## config.mk

```make
export PLATFORM = ihp-sg13g2
export DESIGN_NAME = freq_range_sequencer
export DESIGN_NICKNAME = d
export VERILOG_FILES = /design/src/rtl/freq_range_sequencer.sv
export SDC_FILE = /design/constraint.sdc
export NUM_CORES = 1
export LEC_CHECK = 0
export BUFFER_PORTS_ARGS = -buffer_cell sg13g2_buf_4
export CORE_MARGIN = 20
export CORE_UTILIZATION = 50
export CTS_CLUSTER_SIZE = 7
export DETAILED_ROUTE_END_ITERATION = 12
export GPL_TIMING_DRIVEN = 0
export HOLD_SLACK_MARGIN = 0.02
export PLACE_DENSITY = 0.68
export SLEW_MARGIN = 20
export SYNTH_ARGS = -nofsm -noshare
export SYNTH_HDL_FRONTEND = slang
export SYNTH_SLANG_ARGS = --single-unit
```

## constraint.sdc

```tcl
create_clock -name sysclk -period 3.1 [get_ports sysclk]
set_input_delay 0.775 -clock sysclk [delete_from_list [all_inputs] [get_ports sysclk]]
set_output_delay 0.775 -clock sysclk [all_outputs]
set_load 0.01 [all_outputs]
```

## src/rtl/freq_range_sequencer.sv

```systemverilog
// Measurement sequencer for the frequency meter: generates gate/clear/latch
// strobes and auto-selects the /1 or /100 input range from the previous gate.
module freq_range_sequencer #(
    parameter int unsigned GATE_CYCLES   = 100_000_000,
    parameter int unsigned SETTLE_CYCLES = 4,
    parameter int unsigned DOWN_THRESH   = 90
) (
    input  logic       sysclk,
    input  logic       reset_n,
    input  logic       auto_en,
    input  logic       manual_high,
    input  logic [3:0] s3,
    input  logic [3:0] s2,
    input  logic [3:0] s1,
    input  logic [3:0] s0,
    input  logic       ovf,
    output logic       enable,
    output logic       clr,
    output logic       save,
    output logic       highfreq,
    output logic       overrange,
    output logic       busy_rerange
);

    typedef enum logic [2:0] {
        ST_CLEAR,
        ST_GATE,
        ST_SETTLE,
        ST_EVAL,
        ST_SAVE,
        ST_RERANGE
    } state_t;

    state_t      state_q, state_d;
    logic [26:0] gate_cnt_q, gate_cnt_d;
    logic [7:0]  settle_cnt_q, settle_cnt_d;
    logic        ovf_meta_q, ovf_meta_d;
    logic        ovf_sync_q, ovf_sync_d;
    logic        ovf_eval_q, ovf_eval_d;
    logic        auto_q, auto_d;
    logic        enable_q, enable_d;
    logic        clr_q, clr_d;
    logic        save_q, save_d;
    logic        highfreq_q, highfreq_d;
    logic        overrange_q, overrange_d;
    logic        busy_q, busy_d;

    logic [13:0] count_n;
    logic        digits_ok;
    logic        below_thresh;

    // An invalid BCD digit never counts as below the down-switch threshold.
    always_comb begin
        digits_ok    = (s3 <= 4'd9) && (s2 <= 4'd9) && (s1 <= 4'd9) && (s0 <= 4'd9);
        count_n      = 14'(s3) * 14'd1000 + 14'(s2) * 14'd100 + 14'(s1) * 14'd10 + 14'(s0);
        below_thresh = digits_ok && (32'(count_n) < DOWN_THRESH);
    end

    always_comb begin
        state_d      = state_q;
        gate_cnt_d   = gate_cnt_q;
        settle_cnt_d = settle_cnt_q;
        ovf_meta_d   = ovf;
        ovf_sync_d   = ovf_meta_q;
        ovf_eval_d   = ovf_eval_q;
        auto_d       = auto_q;
        enable_d     = 1'b0;
        clr_d        = 1'b0;
        save_d       = 1'b0;
        highfreq_d   = highfreq_q;
        overrange_d  = overrange_q;
        busy_d       = busy_q;

        case (state_q)
            ST_CLEAR: begin
                clr_d      = 1'b1;
                auto_d     = auto_en;
                if (!auto_en) highfreq_d = manual_high;
                gate_cnt_d = 27'(GATE_CYCLES - 1);
                state_d    = ST_GATE;
            end
            ST_GATE: begin
                enable_d = 1'b1;
                if (gate_cnt_q == '0) begin
                    settle_cnt_d = 8'(SETTLE_CYCLES - 1);
                    state_d      = ST_SETTLE;
                end else begin
                    gate_cnt_d = gate_cnt_q - 27'd1;
                end
            end
            ST_SETTLE: begin
                if (settle_cnt_q == '0) state_d = ST_EVAL;
                else                    settle_cnt_d = settle_cnt_q - 8'd1;
            end
            ST_EVAL: begin
                ovf_eval_d = ovf_sync_q;
                if (auto_q && !highfreq_q && ovf_sync_q)
                    state_d = ST_RERANGE;
                else if (auto_q && highfreq_q && !ovf_sync_q && below_thresh)
                    state_d = ST_RERANGE;
                else
                    state_d = ST_SAVE;
            end
            ST_SAVE: begin
                save_d      = 1'b1;
                overrange_d = ovf_eval_q;
                busy_d      = 1'b0;
                state_d     = ST_CLEAR;
            end
            ST_RERANGE: begin
                highfreq_d = !highfreq_q;
                busy_d     = 1'b1;
                state_d    = ST_CLEAR;
            end
            default: state_d = ST_CLEAR;
        endcase
    end

    always_ff @(posedge sysclk) begin
        if (!reset_n) begin
            state_q      <= ST_CLEAR;
            gate_cnt_q   <= '0;
            settle_cnt_q <= '0;
            ovf_meta_q   <= 1'b0;
            ovf_sync_q   <= 1'b0;
            ovf_eval_q   <= 1'b0;
            auto_q       <= 1'b0;
            enable_q     <= 1'b0;
            clr_q        <= 1'b0;
            save_q       <= 1'b0;
            highfreq_q   <= 1'b0;
            overrange_q  <= 1'b0;
            busy_q       <= 1'b0;
        end else begin
            state_q      <= state_d;
            gate_cnt_q   <= gate_cnt_d;
            settle_cnt_q <= settle_cnt_d;
            ovf_meta_q   <= ovf_meta_d;
            ovf_sync_q   <= ovf_sync_d;
            ovf_eval_q   <= ovf_eval_d;
            auto_q       <= auto_d;
            enable_q     <= enable_d;
            clr_q        <= clr_d;
            save_q       <= save_d;
            highfreq_q   <= highfreq_d;
            overrange_q  <= overrange_d;
            busy_q       <= busy_d;
        end
    end

    assign enable       = enable_q;
    assign clr          = clr_q;
    assign save         = save_q;
    assign highfreq     = highfreq_q;
    assign overrange    = overrange_q;
    assign busy_rerange = busy_q;

endmodule

```

==> metrics.md <==
| Metric | Value |
|---|---|
| Status | `finished, final reports clean` |
| Post-CTS Setup Inserts | `0` |
| CP top delay family | `compound AO/OA/AOI/OAI gates` |
| P_leak | `403 nW` |
| Buffers plus inverters on the worst setup path | `4` |
| Crit path capture type | `flip-flop` |
| Total CTS buffers | `9` |
| Die Ht | `161 microns` |
| Starting Density | `between 50% and 60%` |
| VDD IR-drop max | `3.45 mV` |
| Synth Instances | `553` |
| FF/Latch Area | `0.00235 sq mm` |
| Setup crit start kind | `input port` |
| # fillers | `816` |
| Count of final setup violators | `0` |
| Drt via density | `~6.1` |
| Ant. Diodes | `0` |
| Hold_buf cts | `0` |
| Final nets | `672` |
| Crit path arrival time | `2870 ps` |
| Pwr/cell area | `around 180 mW/mm^2` |
| Tmin final | `2770 ps` |
| Sink Count | `48` |
| Port bufs | `19` |
| DR pass1 iterations | `4` |
| Least-Margin Pin Slew | `between 300 and 400 ps` |
| Mapped cell area | `around 0.0074 sq mm` |
| Drc violations | `0` |
| Pwr Total | `1.49 mW` |
| I/O Pins | `27` |
| Tap cells | `0` |
| Register area share after synthesis | `roughly a third` |
| Clock latency on the worst-skew pair | `230 ps` |
| Fin crit share | `89.3%` |
| Placer Congestion | `0.486` |
| Die footprint | `0.0260 sq mm` |
| CTS H-Tree Depth | `3` |
| Global-route wire length before repair | `22700 microns` |
| Cell mode on critical path | `o21ai_1` |
| Crit path required time | `3200 ps` |
| Area leader, netlist | `dfrbpq_1` |
| Worst hold path class | `flip-flop to flip-flop` |
| Std cell rows | `31` |
| DR vias | `3930` |
| Netlist cell types | `37` |
| Share of post-route cells with drive strength above 1 | `around 8.2%` |
| GRT Total Usage | `7.26%` |
| Post-layout util | `58.3%` |
| Synth warnings | `1` |
| Critical path cell sequence | `buf_4 -> buf_2 -> buf_1 -> inv_1 -> xnor2_1 -> a221oi_1 -> or2_2 -> o21ai_1 -> a21oi_1 -> a221oi_1 -> o21ai_1 -> mux2_1 -> or4_1 -> o21ai_1` |
| Multi-input logic area | `around 0.0045 sq mm` |
| Core area | `approximately 0.014 sq mm` |
| Die X | `161 microns` |
| TritonCTS clock tree | `built` |
| Vias in the first global route | `3845` |
| Max-fanout violation count | `0` |
| Initial drt markers | `about 240` |
| Max FO, Critical Path | `8` |
| Root buffer cell | `buf_4` |
| Synthesized area per cell | `13.3 sq um` |
| Main area contributors after synthesis | `dfrbpq_1, a21oi_1, o21ai_1, nor2_1, xnor2_1` |
| Detailed Place HPWL | `11100 microns` |
| Design area | `0.00826 sq mm` |
| P&R area growth vs syn | `12.2%` |
| DP Worst Slack | `roughly 110 ps` |
| Post-DRT Antenna Nets | `0` |
| Largest net degree at the start of global routing | `9` |
| Clock-pin slew on the worst setup and hold paths | `50 ps` |
| Clk_skew | `6.26 ps` |
| Slowest stage cell, crit path | `xnor2_1` |
| Final Routed Wirelength | `~14000 microns` |
| Max Cap Viol | `0` |
| Max-slew headroom | `85.8%` |
| Setup TNS | `0 ps` |
| Synth Register Bits | `48` |
| Synth top area share | `between 30% and 40%` |
| Worst setup margin | `331 ps` |
| Antenna violations before repair | `0` |
| Fmax | `0.361 GHz` |
| Crit Path Class | `input port to flip-flop` |
| Avg WL per Cell | `approximately 21 microns` |
| Max-slew violations | `0` |
| Placed Area | `approximately 0.008 sq mm` |
| Final hold violation count | `0` |
| Worst path max stage delay | `280 ps` |
| Post-CTS sizing | `0` |
| CTS max path bufs | `2` |
| Grt total ovfl | `0` |
| RSZ-0062 raised after global routing | `false` |
==> Yosys cell counts <==
library cell	number
and2_1	16
buf_16	1
a21oi_1	51
xnor2_1	25
or3_1	5
mux2_2	2
mux2_1	7
buf_4	8
nand4_1	11
or4_2	1
nor2_1	54
nor3_1	23
nor4_1	8
or2_1	11
dfrbpq_1	48
a21o_1	15
a221oi_1	6
tiehi	1
xor2_1	18
nand2b_2	1
nand2b_1	17
inv_2	1
nand3_1	24
buf_2	5
and4_1	3
inv_1	18
a22oi_1	14
buf_8	3
buf_1	19
or2_2	2
and3_1	5
or4_1	2
nand2_1	49
nand3b_1	12
o21ai_1	51
nor2b_1	15
nor3_2	1
==> metal layers <==
layer | vias to the layer above | GRT usage (%) | routed length, microns
Metal3 | 72 | 10.1 | 5410
Metal1 | 2096 | - | -
Metal4 | 0 | 0.123 | 535
Metal5 | - | 0 | 0
Metal2 | 1762 | 20.1 | 7650
==> final timing paths <==
path	slack (ps)	start	endpoint	cells past startpoint
setup / recovery	330	s2[1]	state_q[0]	14
hold / removal	270	ovf_meta_q	ovf_sync_q	1
setup reg to reg	860	gate_cnt_q[6]	gate_cnt_q[12]	13
hold reg to reg	270	ovf_meta_q	ovf_sync_q	1
==> flip-flops by register name, summed over array words and instances, names as in the netlist <==
name / flops
gate_cnt_q: 27
overrange: 1
highfreq: 1
settle_cnt_q: 8
busy_rerange: 1
ovf_eval_q: 1
ovf_meta_q: 1
ovf_sync_q: 1
clr: 1
auto_q: 1
save: 1
enable: 1
state_q: 3
==> kinds of logic (layout without fill, tap and decap cells) <==
| family | after synthesis | in the layout | share of synthesized area (%) |
|---|---|---|---|
| mux | 9 | 9 | 2.27 |
| flops | 48 | 48 | 31.9 |
| compound gates | 137 | 137 | 18.4 |
| other cells | 1 | 48 | 0.0986 |
| xor+xnor | 43 | 43 | 8.48 |
| simple gates | 260 | 260 | 31.7 |
| buf+inv | 55 | 104 | 7.07 |
==> placed cells by master, fill, tap and decap left out, types with 24 or more instances in the layout <==
master and count:
nor2_1 54, o21ai_1 51, a21oi_1 51, nand2_1 49
dfrbpq_1 48, tiehi 48, buf_1 40, buf_4 36
xnor2_1 25, nand3_1 24
==> metrics by stage <==
step,std cells,hold slack (ps)
6_report,649,270
5_1_grt,649,286
4_1_cts,649,275
3_5_place_dp,640,259
3_3_place_gp,619,258
2_1_floorplan,600,249
==> power breakdown <==
part           switching, mW  internal, mW
clock                  0.130         0.107
sequential            0.0116         0.861
combinational          0.211         0.170
total                  0.353          1.14
==> layout make-up <==
cell class | instances | area share (%)
Timing Repair Buffer | 40 | 5.18
Multi-Input combinational cell | 449 | 54.3
Tie cell | 48 | 4.22
Inverter | 19 | 1.27
Buffer | 36 | 5.03
Sequential cell | 48 | 28.5
Clock buffer | 9 | 1.58
(Power assumes the default switching activity.)
